[config.mk]
export PLATFORM = ihp-sg13g2
export DESIGN_NAME = pc_select_reg
export DESIGN_NICKNAME = d
export VERILOG_FILES = /design/src/rtl/pc_select_reg.sv
export SDC_FILE = /design/constraint.sdc
export NUM_CORES = 1
export LEC_CHECK = 0
export ABC_CLOCK_PERIOD_IN_PS = 1900
export BUFFER_PORTS_ARGS = -buffer_cell sg13g2_buf_2
export CAP_MARGIN = 25
export CORE_MARGIN = 18
export CORE_UTILIZATION = 42
export CTS_BUF_LIST = sg13g2_buf_16
export CTS_CLUSTER_SIZE = 8
export DETAILED_ROUTE_END_ITERATION = 6
export GPL_TIMING_DRIVEN = 0
export PLACE_DENSITY_LB_ADDON = 0.12
export SLEW_MARGIN = 20
export SYNTH_ARGS = -nofsm -noshare
export SYNTH_HDL_FRONTEND = slang
export SYNTH_SLANG_ARGS = --single-unit
[constraint.sdc]
create_clock -name clk -period 1.9 [get_ports clk]
set_input_delay 0.475 -clock clk [delete_from_list [all_inputs] [get_ports clk]]
set_output_delay 0.475 -clock clk [all_outputs]
set_load 0.01 [all_outputs]
[src/rtl/pc_select_reg.sv]
`default_nettype none
// ============================================================================
// Module   : pc_select_reg
// Purpose  : NUM_SRC:1 next-PC source select feeding a PC register with
//            unconditional and branch-conditional write strobes.
//            Optional macro PC_ALIGN_CHECK_EN enables the two-cycle
//            misaligned-target trap (EPC save + fixed vector redirect).
// Revision : 1.0 - initial release
// ============================================================================
module pc_select_reg #(
  parameter int               WIDTH       = 32,
  parameter int               NUM_SRC     = 4,
  parameter int               SEL_W       = $clog2(NUM_SRC),
  parameter logic [WIDTH-1:0] RESET_PC    = '0,
  parameter logic [WIDTH-1:0] TRAP_VECTOR = WIDTH'(32'h0000_00FC)
) (
  input  logic                     clk,
  input  logic                     reset,
  input  logic [SEL_W-1:0]         selector,
  input  logic [NUM_SRC*WIDTH-1:0] data_in,
  input  logic                     pc_write,
  input  logic                     pc_write_cond,
  input  logic                     cond,
  output logic [WIDTH-1:0]         pc_out,
  output logic [WIDTH-1:0]         next_pc,
  output logic [WIDTH-1:0]         epc_out,
  output logic [WIDTH-1:0]         bad_addr,
  output logic                     trap,
  output logic                     busy
);

  logic [WIDTH-1:0] raw_pc;
  logic             we;
  logic [WIDTH-1:0] pc_d, pc_q;

  // Out-of-range selector values match no source and fall back to source 0.
  always_comb begin
    raw_pc = data_in[0 +: WIDTH];
    for (int k = 1; k < NUM_SRC; k++) begin
      if (selector == SEL_W'(k)) raw_pc = data_in[k*WIDTH +: WIDTH];
    end
  end

  assign we     = pc_write | (pc_write_cond & cond);
  assign pc_out = pc_q;

`ifdef PC_ALIGN_CHECK_EN
  localparam logic [0:0] RUN  = 1'b0;
  localparam logic [0:0] TRAP = 1'b1;

  logic [0:0]       state_d, state_q;
  logic [WIDTH-1:0] epc_d, epc_q;
  logic [WIDTH-1:0] bad_addr_d, bad_addr_q;
  logic             trap_d, trap_q;
  logic             misaligned;

  assign next_pc    = raw_pc;
  assign misaligned = |next_pc[1:0];

  always_comb begin
    state_d    = state_q;
    pc_d       = pc_q;
    epc_d      = epc_q;
    bad_addr_d = bad_addr_q;
    trap_d     = 1'b0;
    case (state_q)
      RUN: begin
        if (we) begin
          if (misaligned) begin
            epc_d      = pc_q;
            bad_addr_d = next_pc;
            state_d    = TRAP;
          end else begin
            pc_d = next_pc;
          end
        end
      end
      TRAP: begin
        // Write strobes are deliberately ignored while redirecting.
        pc_d    = TRAP_VECTOR;
        trap_d  = 1'b1;
        state_d = RUN;
      end
      default: state_d = RUN;
    endcase
  end

  always_ff @(posedge clk) begin
    if (!reset) begin
      state_q    <= RUN;
      pc_q       <= RESET_PC;
      epc_q      <= '0;
      bad_addr_q <= '0;
      trap_q     <= 1'b0;
    end else begin
      state_q    <= state_d;
      pc_q       <= pc_d;
      epc_q      <= epc_d;
      bad_addr_q <= bad_addr_d;
      trap_q     <= trap_d;
    end
  end

  assign epc_out  = epc_q;
  assign bad_addr = bad_addr_q;
  assign trap     = trap_q;
  assign busy     = (state_q == TRAP);
`else
  // Without the alignment check the low two target bits are simply cleared.
  assign next_pc = raw_pc & ~WIDTH'(3);

  always_comb begin
    pc_d = pc_q;
    if (we) pc_d = next_pc;
  end

  always_ff @(posedge clk) begin
    if (!reset) pc_q <= RESET_PC;
    else        pc_q <= pc_d;
  end

  assign epc_out  = '0;
  assign bad_addr = '0;
  assign trap     = 1'b0;
  assign busy     = 1'b0;
`endif

endmodule
`default_nettype wire

==> out/metrics.yaml, run 1 <==
status: "finished, final reports clean"
worstSetupEndpointType: "output port"
p_leak_nw: 216
htree_num_levels: 3
dr_wl_metal3_mm: 5.93
die_h_microns: 136
taps: 0
cts_root_buf: "buf_16"
grt_pass1_vias: 2662
p_sw_frac: 0.203
dieArea_sq_um: 18500
avgSynthCellArea_sq_um: 17.3
cts.sinks: 30
rows: 26
first_pass_iters: 4
tns_ns: 0
syn_inst: 243
peakVddDrop_uv: 4290
cts_hold_buffers: 0
postRouteAntennaNets: 0
rsz0062_at_grt: "no"
critical_path.slowest_cell: "mux4_1"
ys_warn_count: 1
ys_types: 14
post-route-util: 0.728
drtIter0Drc: 95
hpwl_mm: 12.8
cp.arrival_ns: 1.39
die_x_microns: 136
worst-path-buf-inv: 4
coreArea_sq_um: 9770
cpPeakStageDelay_ns: 0.34
numCtsBuffers: 9
clock_skew_ns: 0
relSlewSlack: 0.841
p_seq_frac: 0.399
largest_reg_flops: 30
mappedNetlistArea_sq_um: 4190
dpl_cell_area_sq_um: 6680
intPower_mw: 1.87
grt_max_degree: 9
dpl.cell_count: 540
final_cells: 551
cap_viol_max_count: 0
diodes: 0
yosysSeqAreaShare: 0.350
start_util: 0.430
cp.required_ns: 1.42
worstPathMaxFanout: 8
grt_antenna_before_repair: 0
drv_fanout: 0
fill_cells: 503
synth_top_area_cell: "dfrbpq_1"
nNetsFinal: 686
crit_path_start_kind: "primary input"
power_switching_mw: 0.476
max_freq_ghz: 0.537
period_minus_slack_ns: 1.86
top_layer: "Metal5"
hold_viol: 0
post_drt_wl_per_cell_microns: 26.3
yosys_register_bits: 30
yosys-top-cells-area: "dfrbpq_1 35%, mux4_1 27%, buf_1 13%"
p_clk_frac: 0.394
power.density_nw_per_um2: 330
drv_slew: 0
fin_area_sq_um: 7110
crit_type: "primary input to output port"
grt.total_usage: 0.105
power_mw: 2.35
cts_buffer_depth: 2
power_frac_comb: 0.208
insertion_delay_ns: 0.16
wl_mm: 14.5
setup_viol: 0
yosysTopAreaCellShare: 0.350
cts.clk_slew.worst_paths_ns: 0.02
ios: 265
tightest_slew_ns: 0.398
cts_tree: "done"
drive_gt1_frac: 0.376
wl_metal2_mm: 8.32
grt_overflow: 0
wl_metal4_microns: 248
areaGrowthSynthToFinish_pct: 69.4
cp_top_family: "buffers and inverters"
gp_congestion: 0.601
finalCritPeriodShare: 0.980
vias: 2454
cp_cell_sequence: "buf_8, buf_16, buf_1, mux4_1, buf_2"
grt_pass1_wl_mm: 20.3
io_buffers: 184
via_per_inst: 4.45
hold_path_class: "register to register"
drc: 0
## metrics by stage
| stage | hold WS, ns | setup WS [ns] |
|---|---|---|
| 2_1_floorplan | 0.301 | 0.550 |
| 3_3_place_gp | 0.286 | 0.433 |
| 3_5_place_dp | 0.289 | 0.00987 |
| 4_1_cts | 0.297 | 0.0122 |
| 5_1_grt | 0.304 | 0.00260 |
| 6_report | 0.294 | 0.0387 |
## what timing repair did
action	4_1_cts	5_1_grt
endpoints found under the hold margin	0	0
resized for setup	0	2
setup buffers	0	0
setup endpoints to repair	0	13
## layer usage
layer,vias up,GRT usage
Metal1,1338,-
Metal3,54,0.150
Metal4,2,0
Metal5,-,0
Metal2,1060,0.287
## cell families after synthesis
kind of cell    share of synthesized area
buf+inv                             0.239
compound gates                     0.0679
simple gates                       0.0670
mux                                 0.272
flops                               0.350
other cells                       0.00346
## final timing paths
path / start / to / slack [ns] / cells past startpoint
max: selector[1] / next_pc[5] / 0.04 / 5
max reg2reg: pc_out[29] / pc_out[29] / 1.44 / 2
min reg2reg: pc_out[10] / pc_out[10] / 0.29 / 2
min: pc_out[10] / pc_out[10] / 0.29 / 2
## power by group through the flow
| stage | Sequential [mW] | Combinational [mW] | Clock (mW) |
|---|---|---|---|
| 3_3_place_gp | 0.939 | 0.457 | 0 |
| 3_5_place_dp | 0.941 | 0.475 | 0 |
| 2_1_floorplan | 0.950 | 0.249 | 0 |
| 5_1_grt | 0.939 | 0.530 | 0.964 |
| 4_1_cts | 0.936 | 0.478 | 0.935 |
| 6_report | 0.935 | 0.488 | 0.923 |
## synth_stat cells
cell,instances
tiehi,1
mux4_1,30
o21ai_1,30
tielo,1
a21o_1,1
buf_8,4
buf_4,1
buf_2,4
dfrbpq_1,30
nand3_1,30
inv_1,31
or2_1,1
buf_1,76
buf_16,3
## layout by cell type (no fill, tap or decap), drive strengths merged
| cell | n |
|---|---|
| o21ai | 30 |
| inv | 33 |
| mux4 | 30 |
| buf | 296 |
| or2 | 1 |
| tielo | 70 |
| a21o | 1 |
| dfrbpq | 30 |
| nand3 | 30 |
| tiehi | 30 |
## final cells by class
| cell class | count | area [sq um] | share of cell area |
|---|---|---|---|
| inverters | 31 | 169 | 0.0237 |
| clock inverters | 2 | 10.9 | 0.00153 |
| flip-flops and latches | 30 | 1470 | 0.207 |
| plain buffers | 88 | 833 | 0.117 |
| repair buffers | 199 | 1780 | 0.251 |
| multi-input cells | 92 | 1710 | 0.240 |
| tie cells | 100 | 726 | 0.102 |
| clock buffers | 9 | 408 | 0.0574 |
## worst reg2reg max path, stage by stage (launching register included)
cell and delay [ns]:
dfrbpq_1 0.18, inv_1 0.04, o21ai_1 0.10
(Power assumes the default switching activity.)
==> run 2, diff against run 1 <==
--- a/config.mk
+++ b/config.mk
@@ -15,6 +15,7 @@
 export DETAILED_ROUTE_END_ITERATION = 6
 export GPL_TIMING_DRIVEN = 0
 export PLACE_DENSITY_LB_ADDON = 0.12
+export RECOVER_POWER = 100
 export SLEW_MARGIN = 20
 export SYNTH_ARGS = -nofsm -noshare
 export SYNTH_HDL_FRONTEND = slang
==> out/metrics.yaml, run 2 (synthesis results as in run 1) <==
gp_congestion: 0.601
htree_num_levels: 3
worstSetupEndpointType: "output port"
finalCritPeriodShare: 0.971
drtIter0Drc: 106
r2r_end: "pc_out[29]"
crit_type: "primary input to output port"
worst-path-buf-inv: 4
relSlewSlack: 0.840
grt_util_metal2: 0.287
cpPeakStageDelay_ns: 0.34
status: "finished, final reports clean"
power_switching_mw: 0.471
r2r_start: "pc_out[29]"
p_leak_nw: 220
drv_fanout: 0
cp.required_ns: 1.42
wl_mm: 14.5
post_drt_wl_per_cell_microns: 26.3
cp_top_family: "buffers and inverters"
grt_max_degree: 9
final_cell_mix: "151 x buf_1, 133 x buf_2, 70 x tielo"
drive_gt1_frac: 0.263
cts_root_buf: "buf_16"
cts_buffer_depth: 2
die_x_microns: 136
preCtsSetupSlack_ns: 0.00987
p_seq_frac: 0.405
use_metal3: 0.150
hold_path_class: "register to register"
drc: 0
grt_pass1_wl_mm: 20.3
coreArea_sq_um: 9770
tns_ns: 0
hold_viol: 0
intPower_mw: 1.84
max_freq_ghz: 0.542
fill_cells: 539
grt_pass1_vias: 2662
vias: 2462
setup_viol: 0
peakVddDrop_uv: 4940
die_h_microns: 136
rows: 26
worstPathMaxFanout: 8
dpl.cell_count: 540
grt.total_usage: 0.105
crit_path_start_kind: "primary input"
hpwl_mm: 12.8
critical_path.slowest_cell: "mux4_1"
clock_skew_ns: 0
grt_busiest_layer: "Metal2"
grt_overflow: 0
taps: 0
postRouteAntennaNets: 0
insertion_delay_ns: 0.16
period_minus_slack_ns: 1.84
seqCellArea_sq_um: 1470
grt_antenna_before_repair: 0
holdWs_ns: 0.292
nNetsFinal: 686
numCtsBuffers: 9
areaGrowthSynthToFinish_pct: 64.2
dieArea_sq_um: 18500
cap_viol_max_count: 0
ios: 265
first_pass_iters: 4
io_buffers: 184
p_sw_frac: 0.204
power.density_nw_per_um2: 335
use_metal4: 0
power_frac_comb: 0.196
multiInputGateArea_sq_um: 1710
cts_tree: "done"
cp_cell_sequence: "buf_8, buf_16, buf_1, mux4_1, buf_1"
cp-endpoint: "next_pc[4]"
drv_slew: 0
crit_top_cell: "buf_1"
worst_r2r_path_depth: 2
fin_ws_ns: 0.0551
via_per_inst: 4.47
tightest_slew_ns: 0.402
cp.arrival_ns: 1.37
diodes: 0
final_common_cell: "buf_1"
p_clk_frac: 0.399
largest_reg_flops: 30
reg2reg_slack_ns: 1.44
start_util: 0.430
worstSetupPathDepth: 5
rsz0062_at_grt: "no"
cts.sinks: 30
power_mw: 2.31
final_cells: 551
cts.clk_slew.worst_paths_ns: 0.02
startpoint: "selector[1]"
-- run 2: layout make-up --
type                            count  share of cell area
Inverter                           31              0.0245
Clock inverter                      2             0.00158
Multi-Input combinational cell     92               0.248
Tie cell                          100               0.105
Clock buffer                        9              0.0593
Sequential cell                    30               0.213
Buffer                             88               0.104
Timing Repair Buffer              199               0.244
-- run 2: metrics by stage --
| step | instance area (sq um) | util |
|---|---|---|
| after CTS | 7100 | 0.727 |
| after global placement | 6580 | 0.673 |
| after detailed placement | 6680 | 0.685 |
| after global routing | 6890 | 0.705 |
| after floorplan | 4910 | - |
| final | 6890 | 0.705 |
-- run 2: power groups by stage --
stage / registers, mW / logic, mW / clock network [mW]
after floorplan: 0.950 / 0.249 / 0
after global placement: 0.939 / 0.457 / 0
after detailed placement: 0.941 / 0.475 / 0
after CTS: 0.936 / 0.478 / 0.935
after global routing: 0.939 / 0.496 / 0.964
final: 0.934 / 0.453 / 0.923
-- run 2: timing repair --
item	CTS	global route
hold buffers	0	0
setup endpoints to repair	0	13
setup buffers	0	0
gates resized for setup	0	2
-- run 2: metal layers --
layer	wire, microns	vias to the layer above	part of all wire
Metal5	0	-	0
Metal4	194	0	0.013
Metal3	5910	44	0.41
Metal2	8400	1076	0.58
Metal1	-	1342	-
-- run 2: worst min-delay path, stage by stage (launching register included) --
cell	delay (ns)
dfrbpq_1	0.17
inv_1	0.03
o21ai_1	0.05
-- run 2: how the worst min path moves through the flow --
stage / start / endpoint / slack (ns) / depth (start not counted)
CTS: pc_out[16] / pc_out[16] / 0.30 / 2
global placement: pc_out[8] / pc_out[8] / 0.29 / 2
detailed placement: pc_out[16] / pc_out[16] / 0.29 / 2
floorplan: pc_out[10] / pc_out[10] / 0.30 / 2
global route: pc_out[22] / pc_out[22] / 0.30 / 2
finish: pc_out[22] / pc_out[22] / 0.29 / 2
